<file path="src/rtl/imem_fetch_ctrl.sv">
// Instruction-memory sequencer: assembles big-endian 32-bit fetches from a byte-wide
// single-port RAM and arbitrates that port with the boot loader's byte writes.
module imem_fetch_ctrl #(
  parameter int unsigned ADDR_W = 8
) (
  input  logic              clk,
  input  logic              reset_n,
  input  logic              fetch_valid,
  output logic              fetch_ready,
  input  logic [31:0]       fetch_pc,
  input  logic              flush,
  output logic              rsp_valid,
  input  logic              rsp_ready,
  output logic [31:0]       rsp_instr,
  output logic              rsp_err,
  input  logic              ld_valid,
  output logic              ld_ready,
  input  logic [ADDR_W-1:0] ld_addr,
  input  logic [7:0]        ld_data,
  output logic              mem_en,
  output logic              mem_we,
  output logic [ADDR_W-1:0] mem_addr,
  output logic [7:0]        mem_wdata,
  input  logic [7:0]        mem_rdata
);

  localparam logic [1:0] S_IDLE  = 2'd0;
  localparam logic [1:0] S_FETCH = 2'd1;
  localparam logic [1:0] S_RESP  = 2'd2;

  logic [1:0]        state_q, state_d;
  logic [2:0]        cnt_q, cnt_d;
  logic [ADDR_W-1:0] base_q, base_d;
  logic [31:0]       instr_q, instr_d;
  logic              err_q, err_d;
  logic              pc_bad;

  assign pc_bad = (fetch_pc[1:0] != 2'b00) || ((fetch_pc >> ADDR_W) != '0);

  always_comb begin
    state_d     = state_q;
    cnt_d       = cnt_q;
    base_d      = base_q;
    instr_d     = instr_q;
    err_d       = err_q;
    fetch_ready = 1'b0;
    ld_ready    = 1'b0;
    mem_en      = 1'b0;
    mem_we      = 1'b0;
    mem_addr    = '0;
    mem_wdata   = '0;

    case (state_q)
      S_IDLE: begin
        ld_ready    = 1'b1;
        fetch_ready = !ld_valid && !flush;
        if (ld_valid) begin
          mem_en    = 1'b1;
          mem_we    = 1'b1;
          mem_addr  = ld_addr;
          mem_wdata = ld_data;
        end else if (fetch_valid && !flush) begin
          // Only the low address bits are kept: a good fetch has the rest zero.
          base_d  = fetch_pc[ADDR_W-1:0];
          cnt_d   = '0;
          instr_d = '0;
          err_d   = pc_bad;
          state_d = pc_bad ? S_RESP : S_FETCH;
        end
      end

      S_FETCH: begin
        if (cnt_q <= 3'd3) begin
          mem_en   = 1'b1;
          mem_addr = base_q + ADDR_W'(cnt_q);
        end
        if (!flush) begin
          case (cnt_q)
            3'd1:    instr_d[31:24] = mem_rdata;
            3'd2:    instr_d[23:16] = mem_rdata;
            3'd3:    instr_d[15:8]  = mem_rdata;
            3'd4:    instr_d[7:0]   = mem_rdata;
            default: ;
          endcase
        end
        if (cnt_q == 3'd4) begin
          state_d = S_RESP;
        end else begin
          cnt_d = cnt_q + 3'd1;
        end
        if (flush) begin
          state_d = S_IDLE;
        end
      end

      S_RESP: begin
        if (rsp_ready || flush) begin
          state_d = S_IDLE;
        end
      end

      default: state_d = S_IDLE;
    endcase
  end

  always_ff @(posedge clk or negedge reset_n) begin
    if (!reset_n) begin
      state_q <= S_IDLE;
      cnt_q   <= '0;
      base_q  <= '0;
      instr_q <= '0;
      err_q   <= 1'b0;
    end else begin
      state_q <= state_d;
      cnt_q   <= cnt_d;
      base_q  <= base_d;
      instr_q <= instr_d;
      err_q   <= err_d;
    end
  end

  assign rsp_valid = (state_q == S_RESP);
  assign rsp_instr = instr_q;
  assign rsp_err   = err_q;

endmodule
</file>
<file path="config.mk">
export PLATFORM = asap7
export DESIGN_NAME = imem_fetch_ctrl
export DESIGN_NICKNAME = d
export VERILOG_FILES = /design/src/rtl/imem_fetch_ctrl.sv
export SDC_FILE = /design/constraint.sdc
export NUM_CORES = 1
export LEC_CHECK = 0
export BUFFER_PORTS_ARGS = -buffer_cell BUFx2_ASAP7_75t_R
export CAP_MARGIN = 10
export CORE_UTILIZATION = 52
export CORNER = BC
export CTS_BUF_LIST = BUFx4_ASAP7_75t_R
export DETAILED_ROUTE_END_ITERATION = 8
export GPL_ROUTABILITY_DRIVEN = 1
export PLACE_DENSITY = 0.94
export SETUP_SLACK_MARGIN = 30.0
export SLEW_MARGIN = 20
export SYNTH_ARGS = -nofsm -noshare
export SYNTH_HDL_FRONTEND = slang
export SYNTH_SLANG_ARGS = --single-unit
</file>
<file path="constraint.sdc">
# times in ps, capacitances in fF
create_clock -name clk -period 280 [get_ports clk]
set_input_delay 56 -clock clk [delete_from_list [all_inputs] [get_ports clk]]
set_output_delay 56 -clock clk [all_outputs]
set_load 1 [all_outputs]
</file>
After elaboration in Yosys (flattened, before gate mapping)
Index checks and enable logic that the tools add are counted.
- bits in registers: 46
- output and inout bits: 54
- logic and storage cells: 75
- add/sub/neg operators: 2
- $lt $le $gt $ge: 1
- equality and inequality tests: 16
- muxes and demuxes: 30
- bitwise gates (word level): 1
- reduce and logical (&&, ||, !) cells: 17
- operators by type and width (operator ; count):
    32-bit 2-to-1 mux ; 3
    8-bit 2-to-1 mux ; 8
    32-bit one-hot mux with 2 select lines ; 1
    32-bit nonzero test ; 1
    5-bit AND reduction ; 4
    8-bit one-hot mux with 2 select lines ; 1
    2-bit 2-to-1 mux ; 6
    2-bit inequality test (second input constant) ; 5
    3-bit 2-to-1 mux ; 3
    8-bit by 3-bit adder with 8-bit output ; 1
    2-bit by 1-bit inequality test with 1-bit output (second input constant) ; 4
    4-bit AND reduction ; 2
    3-bit by 2-bit equality test with 1-bit output (second input constant) ; 2
    2-bit one-hot mux with 3 select lines ; 1
    3-bit one-hot mux with 2 select lines ; 1
    1-bit 2-to-1 mux ; 5
    2-bit nonzero test ; 2
    3-bit by 1-bit adder with 3-bit output (second input constant) ; 1
    3-bit by 1-bit equality test with 1-bit output (second input constant) ; 1
    3-bit equality test (second input constant) ; 1
    3-bit by 2-bit less-or-equal comparator with 1-bit output (second input constant) ; 1
    3-bit inequality test (second input constant) ; 1
    3-bit AND reduction ; 1
    2-bit by 1-bit equality test with 1-bit output (second input constant) ; 1
    other kinds (7) ; 10

Depth between registers and ports, before layout
Gate-level depths: netlist of run 1.
- depth in word-level cells: 6
- depth in mapped cells: 7
- gate-level depth less buffers: 6

Least setup slack after synthesis of run 1
No wires, ideal clock.
- path kind: register -> output
- start point: register cnt_q[0]
- end point: output port mem_addr[6]
- data arrival time: 180.8 ps
- setup slack: 43.2 ps
- stages on the path, launching flop included: 8
- path through: DFFASRHQNx1 BUFx3 OR2x2 FAx1 INVx1 OR5x1 XOR2x2 AO32x1
- longest elaborated chain between the ends: 3
- elaborated cells between the ends (all ways): 4
- those cells by class: add/sub (1); order compare (1); mux (2)
- ends and longest elaborated chain (element ; RTL line ; text):
    from (decl) ; 32 ; logic [2:0] cnt_q, cnt_d;
    from (signal assigned) ; 115 ; cnt_q <= cnt_d;
    8-bit by 3-bit adder with 8-bit output or 3-bit by 2-bit less-or-equal comparator with 1-bit output (tied branches) ; 75, 73 ;
    8-bit 2-to-1 mux * ; 73 ; if (cnt_q <= 3'd3) begin
    8-bit one-hot mux with 2 select lines * ; 53 ; case (state_q)
    to (decl) ; 22 ; output logic [ADDR_W-1:0] mem_addr,
Mark *: on every way between the ends. The rest lies on a longest branch, timed or not.

Worst setup path after layout of run 1
Ends and elaborated chain as after synthesis.

==> results of run 1 <==
==> through the flow <==
stage	setup TNS, ps	cells	power, mW	hold slack [ps]
3_3_place_gp	0	485	0.277	47.7
3_5_place_dp	0	485	0.279	47.6
4_1_cts	0	503	0.421	23.6
6_report	-0.0926	510	0.426	23.6
2_1_floorplan	0	321	0.241	39.1
5_1_grt	-7.45	510	0.438	22.7
==> final cells by class <==
class / count / share of cell area (%)
Sequential cell: 46 / 33.4
Clock inverter: 2 / 0.308
Timing Repair Buffer: 138 / 20.3
Tie cell: 46 / 3.86
Clock buffer: 6 / 1.17
Inverter: 44 / 3.69
Multi-Input combinational cell: 166 / 33.8
Tap cell: 62 / 3.47
==> cell usage in the layout (no fill, tap or decap) <==
| master | instances |
|---|---|
| AND2x2_ASAP7_75t_R | 16 |
| AND3x1_ASAP7_75t_R | 6 |
| AND3x2_ASAP7_75t_R | 2 |
| AND5x1_ASAP7_75t_R | 32 |
| AO211x2_ASAP7_75t_R | 4 |
| AO21x1_ASAP7_75t_R | 43 |
| AO221x2_ASAP7_75t_R | 1 |
| AO32x1_ASAP7_75t_R | 8 |
| AOI211x1_ASAP7_75t_R | 1 |
| BUFx2_ASAP7_75t_R | 109 |
| BUFx3_ASAP7_75t_R | 27 |
| BUFx4_ASAP7_75t_R | 6 |
| BUFx4f_ASAP7_75t_R | 1 |
| BUFx6f_ASAP7_75t_R | 1 |
| DFFASRHQNx1_ASAP7_75t_R | 46 |
| FAx1_ASAP7_75t_R | 1 |
| INVx1_ASAP7_75t_R | 44 |
| INVx3_ASAP7_75t_R | 1 |
| INVx4_ASAP7_75t_R | 1 |
| NAND2x1_ASAP7_75t_R | 4 |
| NAND3x1_ASAP7_75t_R | 1 |
| NOR2x1_ASAP7_75t_R | 10 |
| OA211x2_ASAP7_75t_R | 3 |
| OA21x2_ASAP7_75t_R | 4 |
| OAI21x1_ASAP7_75t_R | 3 |
| OAI22x1_ASAP7_75t_R | 1 |
| OR2x2_ASAP7_75t_R | 2 |
| OR3x1_ASAP7_75t_R | 5 |
| OR4x1_ASAP7_75t_R | 9 |
| OR5x1_ASAP7_75t_R | 4 |
| TIEHIx1_ASAP7_75t_R | 46 |
| XNOR2x2_ASAP7_75t_R | 4 |
| XOR2x2_ASAP7_75t_R | 2 |
==> critical path: cells and delay by family, from the launching register on <==
kind	cells	cell delay [ps]
simple gates	2	49
flops	1	48
xor+xnor	1	25
buf+inv	2	22
fa+ha+maj	1	20
compound gates	1	17
==> worst paths after layout <==
path	depth (start not counted)	to	start	slack (ps)
hold reg to reg	2	rsp_instr[8]	rsp_instr[8]	48
setup reg to reg	6	rsp_instr[0]	cnt_q[2]	71
min in group asynchronous	1	rsp_instr[4]	reset_n	38
max in group asynchronous	1	state_q[0]	reset_n	213
setup / recovery	7	mem_addr[6]	cnt_q[0]	-0.09
hold / removal	2	base_q[5]	fetch_pc[5]	24
==> power groups by stage <==
stage	registers, mW	logic (mW)	clock network, mW
finish	0.173	0.116	0.136
detailed placement	0.181	0.0976	0
global route	0.174	0.121	0.143
floorplan	0.177	0.0641	0
global placement	0.181	0.0961	0
CTS	0.173	0.111	0.137
==> sequential cells by signal (all words and copies together), names as in the netlist <==
signal     cells
rsp_err        1
base_q         8
rsp_instr     32
state_q        2
cnt_q          3
==> cell families after synthesis <==
family,after synthesis
AO/OA/AOI/OAI,68
XOR/XNOR,6
flip-flops,46
other,1
adder cells (fa/ha/maj),1
AND/OR/NAND/NOR,91
buffers and inverters,63
==> routing by layer <==
layer / GRT usage (%) / wire length [um] / vias to the layer above
M7: 0 / 0 / -
M2: 21.2 / 284 / 1732
M6: 0 / 0 / 0
M1: - / - / 1292
M4: 4.86 / 159 / 65
M5: 3.74 / 48 / 0
M3: 20.4 / 457 / 328
==> repair_timing <==
item	CTS	global route
resized for setup	7	2
pin swaps	10	9
hold buffers	0	0
setup buffers	10	7
setup endpoints to repair	17	7
==> metrics.txt, run 1 <==
# TYPE chip_impl_metric gauge
chip_impl_metric{name="routed_wire_length_per_instance",unit="um"} 1.86
chip_impl_metric{name="gp_routability_congestion",unit=""} 0.583
chip_impl_metric{name="maxCapViolations",unit=""} 0
chip_impl_info{name="cts_tree",value="built"} 1
chip_impl_metric{name="clock_latency_of_the_later_clocked_register_in_the_worst_skew_pair",unit="ps"} 42
chip_impl_metric{name="power.density",unit="nW/um2"} 8160
chip_impl_metric{name="place.port_buffers",unit=""} 115
chip_impl_info{name="run_status",value="finished with violations"} 1
chip_impl_metric{name="drtAntennaViolNets",unit=""} 0
chip_impl_metric{name="post_synth_inst_count",unit=""} 276
chip_impl_metric{name="area_growth_syn_to_layout",unit="%"} 35.4
chip_impl_metric{name="timing_hold_violations_final",unit=""} 0
chip_impl_metric{name="yosys.area.top_type_share",unit="%"} 45.3
chip_impl_info{name="timing.setup.critical_path_class",value="flip-flop to primary output"} 1
chip_impl_info{name="synth_ff_type",value="DFFASRHQNx1_ASAP7_75t_R"} 1
chip_impl_metric{name="switching_fraction",unit="%"} 34.7
chip_impl_metric{name="power.sequential.fraction",unit="%"} 40.6
chip_impl_metric{name="finalMaxSlewViolations",unit=""} 0
chip_impl_metric{name="synth_compound_area_share",unit="%"} 18.7
chip_impl_metric{name="aggregate_global_routing_overflow",unit=""} 0
chip_impl_metric{name="layout.cell_area.non_filler",unit="um2"} 52.2
chip_impl_metric{name="detail_route.iter0.violations",unit=""} 92
chip_impl_metric{name="vias_per_cell",unit=""} 6.70
chip_impl_metric{name="drt-total-wl",unit="um"} 949
chip_impl_metric{name="maxClockFrequency",unit="MHz"} 3570
chip_impl_metric{name="initial_core_utilization",unit="%"} 53.9
chip_impl_metric{name="synth_seq_cells",unit=""} 46
chip_impl_metric{name="cts.sinks",unit=""} 46
chip_impl_info{name="unrepaired_setup_endpoints_after_global_routing",value="true"} 1
chip_impl_metric{name="core.rowCount",unit=""} 31
chip_impl_metric{name="layout-drive-gt1-share",unit="%"} 41.1
chip_impl_metric{name="synth-adder-area-share",unit="%"} 0.530
chip_impl_metric{name="postPlaceCellArea",unit="um2"} 49.7
chip_impl_metric{name="dp_hpwl",unit="um"} 733
chip_impl_info{name="largest_cells_by_area_after_synthesis",value="DFFASRHQNx1_ASAP7_75t_R 45%, AO21x1_ASAP7_75t_R 9.8%, AND5x1_ASAP7_75t_R 9.7%"} 1
chip_impl_metric{name="final_nets",unit=""} 510
chip_impl_metric{name="full_die_area",unit="um2"} 112
chip_impl_metric{name="worst_slew_pin_slew",unit="ps"} 146
chip_impl_metric{name="p_clk_share",unit="%"} 32.1
chip_impl_metric{name="internal_power",unit="mW"} 0.278
chip_impl_info{name="synth.most_common_cell",value="DFFASRHQNx1_ASAP7_75t_R"} 1
chip_impl_metric{name="worstPathMaxFanout",unit=""} 2
chip_impl_metric{name="first_global_vias",unit=""} 3120
chip_impl_metric{name="antenna_cells",unit=""} 0
chip_impl_metric{name="finish.utilization",unit="%"} 73.0
chip_impl_metric{name="critPathRequiredTime",unit="ps"} 224
chip_impl_metric{name="async_reset_ff_share",unit="%"} 100
chip_impl_metric{name="clk_transition_reported_paths",unit="ps"} 19
chip_impl_metric{name="post_synth_xor_area_fraction",unit="%"} 2.50
chip_impl_metric{name="chipWidth",unit="um"} 10.6
chip_impl_info{name="crit_path_end_kind",value="primary output"} 1
chip_impl_info{name="critical_path.slowest_cell",value="DFFASRHQNx1_ASAP7_75t_R"} 1
chip_impl_metric{name="ctsHtreeMaxLevel",unit=""} 2
chip_impl_info{name="dominant_combinational_cell_family_by_area_after_synthesis",value="simple AND/OR/NAND/NOR gates"} 1
chip_impl_info{name="hp-class",value="input pin to flip-flop"} 1
chip_impl_metric{name="finalSetupViolations",unit=""} 1
chip_impl_metric{name="drc",unit=""} 0
chip_impl_metric{name="first_pass_iters",unit=""} 4
chip_impl_metric{name="layout_worst_path_cycle_share",unit="%"} 100
chip_impl_metric{name="worst_path_largest_cell_delay",unit="ps"} 48
chip_impl_metric{name="multi_input_comb_area",unit="um2"} 17.6
chip_impl_metric{name="power.leakage",unit="nW"} 28.4
chip_impl_metric{name="worst_slew_margin_relative_to_its_limit",unit="%"} 54.5
chip_impl_metric{name="die_y",unit="um"} 10.6
chip_impl_metric{name="cts-root-to-sink-buffers",unit=""} 2
chip_impl_metric{name="cts_made_buffers",unit=""} 5
chip_impl_info{name="cts-root-buf",value="BUFx4_ASAP7_75t_R"} 1
chip_impl_metric{name="power.switching",unit="mW"} 0.148
chip_impl_metric{name="yosys.area_share.simple",unit="%"} 24.0
chip_impl_metric{name="routed_via_count",unit=""} 3417
chip_impl_info{name="cp-start-kind",value="flip-flop"} 1
chip_impl_metric{name="ios",unit=""} 116
chip_impl_metric{name="worst_clock_skew",unit="ps"} 2.51
chip_impl_metric{name="cp_data_arrival_time",unit="ps"} 224
chip_impl_metric{name="ys.warnings.count",unit=""} 1
chip_impl_metric{name="global_route_wire_length_before_repair",unit="um"} 1480
chip_impl_metric{name="avgSynthCellArea",unit="um2"} 0.140
chip_impl_metric{name="nFillCells",unit=""} 348
chip_impl_metric{name="register_area",unit="um2"} 17.4
chip_impl_metric{name="pre_cts_slack",unit="ps"} 30.0
chip_impl_info{name="synthDominantAreaCellType",value="DFFASRHQNx1_ASAP7_75t_R"} 1
chip_impl_metric{name="groute.usage.overall",unit="%"} 10.2
chip_impl_metric{name="comb_power_share",unit="%"} 27.3
chip_impl_info{name="violations",value="negative setup slack"} 1
chip_impl_metric{name="synth.cell_area",unit="um2"} 38.5
chip_impl_metric{name="synth_cell_types",unit=""} 28
chip_impl_metric{name="post-route-min-period",unit="ps"} 280
chip_impl_metric{name="worst_ir_drop_vdd",unit="mV"} 3.07
chip_impl_metric{name="floorplan.core_area",unit="um2"} 71.4
chip_impl_metric{name="worst_slack_setup_final",unit="ps"} -0.0926
chip_impl_info{name="synth_commonest_cells",value="46 x DFFASRHQNx1_ASAP7_75t_R, 44 x INVx1_ASAP7_75t_R, 43 x AO21x1_ASAP7_75t_R"} 1
chip_impl_info{name="path_cells",value="OR2x2, FAx1, INVx1, OR5x1, XOR2x2, AO32x1, BUFx3"} 1
chip_impl_metric{name="grt_max_degree",unit=""} 47
chip_impl_metric{name="post_synthesis_sequential_area_ratio",unit="%"} 45.3
(Power assumes the default switching activity.)
==> run 2, diff against run 1 <==
- CELL_PAD_IN_SITES_DETAIL_PLACEMENT: unset -> 0
- CELL_PAD_IN_SITES_GLOBAL_PLACEMENT: unset -> 1
- CORE_UTILIZATION: 52 -> 40
- CTS_CLUSTER_SIZE: unset -> 8
==> metrics.txt, run 2 (same netlist as run 1, synthesis figures left out) <==
# TYPE chip_impl_metric gauge
chip_impl_info{name="timing.setup.critical_path_class",value="flip-flop to primary output"} 1
chip_impl_metric{name="global_route_wire_length_before_repair",unit="um"} 1470
chip_impl_info{name="mostFrequentLayoutCells",value="109 x BUFx2_ASAP7_75t_R, 46 x DFFASRHQNx1_ASAP7_75t_R, 46 x TIEHIx1_ASAP7_75t_R"} 1
chip_impl_metric{name="floorplan.core_area",unit="um2"} 95.0
chip_impl_metric{name="cp_data_arrival_time",unit="ps"} 223
chip_impl_metric{name="gp_routability_congestion",unit=""} 0.567
chip_impl_metric{name="power.sequential.fraction",unit="%"} 42.4
chip_impl_metric{name="clock_latency_of_the_later_clocked_register_in_the_worst_skew_pair",unit="ps"} 43
chip_impl_metric{name="ios",unit=""} 116
chip_impl_info{name="crit_path_end_kind",value="primary output"} 1
chip_impl_info{name="layout.cells.most_common",value="BUFx2_ASAP7_75t_R"} 1
chip_impl_metric{name="cts_made_buffers",unit=""} 5
chip_impl_metric{name="worst_ir_drop_vdd",unit="mV"} 2.72
chip_impl_metric{name="detail_route.iter0.violations",unit=""} 75
chip_impl_metric{name="area_growth_syn_to_layout",unit="%"} 34.5
chip_impl_metric{name="maxCapViolations",unit=""} 0
chip_impl_metric{name="cts-root-to-sink-buffers",unit=""} 2
chip_impl_metric{name="antenna_cells",unit=""} 0
chip_impl_metric{name="cts-hold-fix-buffers",unit=""} 0
chip_impl_metric{name="max_ffs_per_register",unit=""} 32
chip_impl_metric{name="initial_core_utilization",unit="%"} 40.5
chip_impl_metric{name="drtAntennaViolNets",unit=""} 0
chip_impl_metric{name="finish.utilization",unit="%"} 54.5
chip_impl_info{name="cp-start-kind",value="flip-flop"} 1
chip_impl_metric{name="final_nets",unit=""} 505
chip_impl_metric{name="full_die_area",unit="um2"} 140
chip_impl_metric{name="chipWidth",unit="um"} 11.8
chip_impl_metric{name="grt_max_degree",unit=""} 47
chip_impl_metric{name="groute.usage.overall",unit="%"} 8.11
chip_impl_metric{name="clk_transition_reported_paths",unit="ps"} 20
chip_impl_metric{name="worst_clock_skew",unit="ps"} 3.12
chip_impl_metric{name="routed_via_count",unit=""} 3284
chip_impl_metric{name="maxClockFrequency",unit="MHz"} 3580
chip_impl_metric{name="finalMaxSlewViolations",unit=""} 0
chip_impl_metric{name="place.port_buffers",unit=""} 115
chip_impl_metric{name="ctsHtreeMaxLevel",unit=""} 2
chip_impl_metric{name="layout-drive-gt1-share",unit="%"} 40.3
chip_impl_info{name="cts_tree",value="built"} 1
chip_impl_info{name="unrepaired_setup_endpoints_after_global_routing",value="true"} 1
chip_impl_metric{name="finalSetupViolations",unit=""} 0
chip_impl_metric{name="layout_worst_path_cycle_share",unit="%"} 99.7
chip_impl_metric{name="dp_hpwl",unit="um"} 733
chip_impl_metric{name="critPathRequiredTime",unit="ps"} 224
chip_impl_metric{name="worst_slew_margin_relative_to_its_limit",unit="%"} 54.2
chip_impl_metric{name="drc",unit=""} 0
chip_impl_metric{name="timing_hold_violations_final",unit=""} 0
chip_impl_metric{name="comb_power_share",unit="%"} 27.2
chip_impl_metric{name="power.switching",unit="mW"} 0.143
chip_impl_info{name="hp-class",value="input pin to flip-flop"} 1
chip_impl_metric{name="p_clk_share",unit="%"} 30.4
chip_impl_metric{name="power.leakage",unit="nW"} 27.4
chip_impl_metric{name="aggregate_global_routing_overflow",unit=""} 0
chip_impl_metric{name="worstPathMaxFanout",unit=""} 2
chip_impl_metric{name="first_pass_iters",unit=""} 4
chip_impl_metric{name="die_y",unit="um"} 11.8
chip_impl_metric{name="post-route-min-period",unit="ps"} 279
chip_impl_metric{name="routed_wire_length_per_instance",unit="um"} 1.83
chip_impl_info{name="cts-root-buf",value="BUFx4_ASAP7_75t_R"} 1
chip_impl_metric{name="worst_slew_pin_slew",unit="ps"} 147
chip_impl_metric{name="hold-worst-slack",unit="ps"} 23.3
chip_impl_metric{name="drt-total-wl",unit="um"} 939
chip_impl_metric{name="vias_per_cell",unit=""} 6.39
chip_impl_metric{name="first_global_vias",unit=""} 3211
chip_impl_info{name="run_status",value="completed"} 1
chip_impl_metric{name="power.density",unit="nW/um2"} 7900
chip_impl_metric{name="core.rowCount",unit=""} 36
chip_impl_metric{name="switching_fraction",unit="%"} 35.1
chip_impl_metric{name="cts.sinks",unit=""} 46
chip_impl_metric{name="internal_power",unit="mW"} 0.265
## run 2: cell types whose count changed in the layout (fill, tap and decap cells not counted), sizes merged
cell | before | now
BUF | 144 | 138
## run 2: through the flow
step           setup TNS [ps]  cells  worst slack (ps)  total power [mW]  instance area, um2
2_1_floorplan               0    321              43.2             0.241                40.5
3_3_place_gp                0    495              31.8             0.278                50.0
3_5_place_dp                0    495              28.4             0.279                50.0
4_1_cts                     0    511              4.15             0.409                51.5
5_1_grt                 -5.17    514             -4.63             0.423                51.8
6_report                    0    514             0.735             0.409                51.8
## run 2: power by group through the flow
stage	Sequential [mW]	Clock (mW)	Combinational (mW)
floorplan	0.177	0	0.0641
global placement	0.181	0	0.0968
detailed placement	0.181	0	0.0975
CTS	0.174	0.126	0.109
global route	0.174	0.132	0.117
finish	0.173	0.124	0.111
## run 2: worst max-delay path, cell delays in order, from the launching register on
cell and delay (ps):
DFFASRHQNx1_ASAP7_75t_R 45, OR2x2_ASAP7_75t_R 21, FAx1_ASAP7_75t_R 19, INVx1_ASAP7_75t_R 9, OR5x1_ASAP7_75t_R 29, XOR2x2_ASAP7_75t_R 25
AO32x1_ASAP7_75t_R 17, BUFx3_ASAP7_75t_R 13
## run 2: path summary, 6_finish.rpt
kind,slack [ps],cells after the start,to,start
hold / removal,23,2,base_q[7],fetch_pc[7]
max in group asynchronous,213,1,base_q[2],reset_n
setup reg to reg,76,5,rsp_instr[7],cnt_q[2]
setup / recovery,0.7,7,mem_addr[6],cnt_q[0]
min in group asynchronous,41,1,rsp_instr[9],reset_n
hold reg to reg,48,2,rsp_instr[16],rsp_instr[16]
## run 2: repair_timing
action | CTS | global route
endpoints found under the setup margin | 17 | 6
hold endpoints to repair | 0 | 0
pin swaps | 17 | 1
setup buffers | 9 | 3
gates resized for setup | 7 | 0
## run 2: final cells by class
class,count,area [um2]
Fill cell,556,43.2
Clock inverter,2,0.131
Timing Repair Buffer,133,10.0
Tie cell,46,2.01
Tap cell,72,2.10
Multi-Input combinational cell,166,17.6
Clock buffer,5,0.510
Inverter,44,1.92
Sequential cell,46,17.4
## run 2: routing by layer
metal  global-route usage [%]  wire length (um)  vias up
M7                          0                 0        -
M6                          0                 0        0
M5                       2.14                41        0
M4                       3.95               131       49
M3                       16.3               452      270
M2                       17.4               313     1684
M1                          -                 -     1281
==> run 3, diff against run 2 <==
- GPL_TIMING_DRIVEN: unset -> 0
==> metrics.txt, run 3 (same netlist as run 1, synthesis figures left out) <==
# TYPE chip_impl_metric gauge
chip_impl_metric{name="power.leakage",unit="nW"} 29.4
chip_impl_info{name="cts_tree",value="built"} 1
chip_impl_metric{name="antenna_cells",unit=""} 0
chip_impl_metric{name="post-route-min-period",unit="ps"} 286
chip_impl_metric{name="power.density",unit="nW/um2"} 7730
chip_impl_metric{name="placed_cells",unit=""} 508
chip_impl_info{name="cp-start-kind",value="flip-flop"} 1
chip_impl_metric{name="ctsHtreeMaxLevel",unit=""} 2
chip_impl_metric{name="drc",unit=""} 0
chip_impl_metric{name="worst_ir_drop_vdd",unit="mV"} 2.00
chip_impl_metric{name="gp_routability_congestion",unit=""} 0.584
chip_impl_info{name="path_cells",value="BUFx6f, BUFx3, AOI211x1, OA211x2, XNOR2x2, AO32x1, BUFx2"} 1
chip_impl_metric{name="groute.usage.overall",unit="%"} 8.45
chip_impl_info{name="mostFrequentLayoutCells",value="121 x BUFx2_ASAP7_75t_R, 46 x DFFASRHQNx1_ASAP7_75t_R, 46 x TIEHIx1_ASAP7_75t_R"} 1
chip_impl_metric{name="detail_route.iter0.violations",unit=""} 123
chip_impl_info{name="critical_path.slowest_cell",value="DFFASRHQNx1_ASAP7_75t_R"} 1
chip_impl_metric{name="die_y",unit="um"} 11.8
chip_impl_metric{name="layout.cell_area.non_filler",unit="um2"} 53.3
chip_impl_metric{name="cp_num_buf_inv",unit=""} 3
chip_impl_info{name="cpLargestDelayFamily",value="compound AO/OA/AOI/OAI gates"} 1
chip_impl_metric{name="worst_slew_pin_slew",unit="ps"} 156
chip_impl_metric{name="m4RoutedLength",unit="um"} 138
chip_impl_metric{name="cts.sinks",unit=""} 46
chip_impl_metric{name="critPathRequiredTime",unit="ps"} 224
chip_impl_metric{name="wl_m3",unit="um"} 455
chip_impl_metric{name="clock_latency_of_the_later_clocked_register_in_the_worst_skew_pair",unit="ps"} 43
chip_impl_metric{name="routed_wire_length_per_instance",unit="um"} 1.80
chip_impl_metric{name="cp_data_arrival_time",unit="ps"} 230
chip_impl_metric{name="worst_clock_skew",unit="ps"} 3.22
chip_impl_metric{name="grt_max_degree",unit=""} 47
chip_impl_metric{name="layout-drive-gt1-share",unit="%"} 42.5
chip_impl_metric{name="cts_made_buffers",unit=""} 5
chip_impl_metric{name="dp_hpwl",unit="um"} 754
chip_impl_metric{name="worst_slew_margin_relative_to_its_limit",unit="%"} 51.3
chip_impl_metric{name="timing_hold_violations_final",unit=""} 0
chip_impl_metric{name="layout_worst_path_cycle_share",unit="%"} 102
chip_impl_metric{name="maxCapViolations",unit=""} 0
chip_impl_info{name="timing.setup.critical_path_class",value="flip-flop to primary output"} 1
chip_impl_metric{name="chipWidth",unit="um"} 11.8
chip_impl_metric{name="finalSetupViolations",unit=""} 5
chip_impl_info{name="cts-root-buf",value="BUFx4_ASAP7_75t_R"} 1
chip_impl_metric{name="full_die_area",unit="um2"} 140
chip_impl_metric{name="final_nets",unit=""} 518
chip_impl_metric{name="ios",unit=""} 116
chip_impl_metric{name="global_route_wire_length_before_repair",unit="um"} 1540
chip_impl_info{name="run_status",value="finished with violations"} 1
chip_impl_metric{name="worstPathMaxFanout",unit=""} 9
chip_impl_metric{name="worst_path_largest_cell_delay",unit="ps"} 44
chip_impl_metric{name="routed_via_count",unit=""} 3443
chip_impl_metric{name="vias_per_cell",unit=""} 6.52
chip_impl_metric{name="clk_transition_reported_paths",unit="ps"} 21
chip_impl_metric{name="drtAntennaViolNets",unit=""} 0
chip_impl_metric{name="worst_slack_setup_final",unit="ps"} -6.21
chip_impl_metric{name="nFillCells",unit=""} 517
chip_impl_metric{name="floorplan.core_area",unit="um2"} 95.0
chip_impl_metric{name="cts-root-to-sink-buffers",unit=""} 2
chip_impl_metric{name="finish.utilization",unit="%"} 56.1
chip_impl_info{name="hp-class",value="input pin to flip-flop"} 1
chip_impl_info{name="highest_layer",value="M5"} 1
chip_impl_metric{name="aggregate_global_routing_overflow",unit=""} 0
chip_impl_info{name="crit_path_end_kind",value="primary output"} 1
chip_impl_metric{name="core.rowCount",unit=""} 36
chip_impl_metric{name="cts-hold-fix-buffers",unit=""} 0
chip_impl_metric{name="max_ffs_per_register",unit=""} 32
chip_impl_metric{name="first_pass_iters",unit=""} 4
chip_impl_metric{name="layoutNonFillerInstCount",unit=""} 528
chip_impl_metric{name="pre_cts_slack",unit="ps"} 24.3
chip_impl_metric{name="first_global_vias",unit=""} 3278
chip_impl_metric{name="postPlaceCellArea",unit="um2"} 51.0
chip_impl_metric{name="maxClockFrequency",unit="MHz"} 3490
chip_impl_info{name="unrepaired_setup_endpoints_after_global_routing",value="true"} 1
chip_impl_info{name="layout.cells.most_common",value="BUFx2_ASAP7_75t_R"} 1
chip_impl_info{name="violations",value="negative setup slack"} 1
chip_impl_metric{name="area_growth_syn_to_layout",unit="%"} 38.3
chip_impl_metric{name="drt-total-wl",unit="um"} 949
chip_impl_metric{name="initial_core_utilization",unit="%"} 40.5
chip_impl_metric{name="place.port_buffers",unit=""} 115
chip_impl_metric{name="finalMaxSlewViolations",unit=""} 0
chip_impl_metric{name="wirelength_m2",unit="um"} 313
## run 3: repair_timing
action,in CTS,in global routing
gates resized for setup,11,5
pin swaps,10,3
setup buffers,6,6
setup endpoints to repair,18,9
cloned,0,0
## run 3: path summary, 6_finish.rpt
| kind | end | slack, ps | start | depth (start not counted) |
|---|---|---|---|---|
| worst max-delay path | mem_addr[4] | -6 | cnt_q[0] | 7 |
| min in group asynchronous | rsp_instr[13] | 39 | reset_n | 1 |
| max in group asynchronous | base_q[6] | 208 | reset_n | 1 |
| worst max register to register | rsp_instr[30] | 88 | cnt_q[0] | 6 |
| worst min register to register | rsp_instr[14] | 48 | rsp_instr[14] | 2 |
| worst min-delay path | base_q[2] | 23 | fetch_pc[2] | 2 |
## run 3: where the power goes
group / switching (mW) / total, mW / internal (mW) / leakage (nW)
combinational: 0.0529 / 0.112 / 0.0590 / 24.1
clock: 0.0803 / 0.128 / 0.0473 / 0.495
sequential: 0.0122 / 0.172 / 0.160 / 4.73
total: 0.145 / 0.412 / 0.266 / 29.4
## run 3: cell type report
cell class | instances | area (um2) | share of cell area [%]
Tap cell | 72 | 2.10 | 3.94
Clock buffer | 5 | 0.510 | 0.958
Multi-Input combinational cell | 166 | 17.8 | 33.5
Inverter | 44 | 1.95 | 3.67
Sequential cell | 46 | 17.4 | 32.7
Clock inverter | 3 | 0.190 | 0.356
Tie cell | 46 | 2.01 | 3.78
Timing Repair Buffer | 127 | 9.49 | 17.8
Buffer | 19 | 1.72 | 3.23
## run 3: layer usage
metal	vias to the layer above	GRT usage, %
M3	287	16.9
M1	1308	-
M7	-	0
M5	0	2.35
M4	54	3.95
M6	0	0
M2	1794	18.4
## run 3: per-stage QoR
| stage | total power [mW] | hold WS, ps | setup TNS, ps |
|---|---|---|---|
| global route | 0.426 | 21.6 | -50.5 |
| detailed placement | 0.282 | 47.9 | 0 |
| finish | 0.412 | 22.7 | -20.1 |
| CTS | 0.413 | 23.0 | -25.5 |
| global placement | 0.281 | 47.8 | 0 |
| floorplan | 0.241 | 39.1 | 0 |
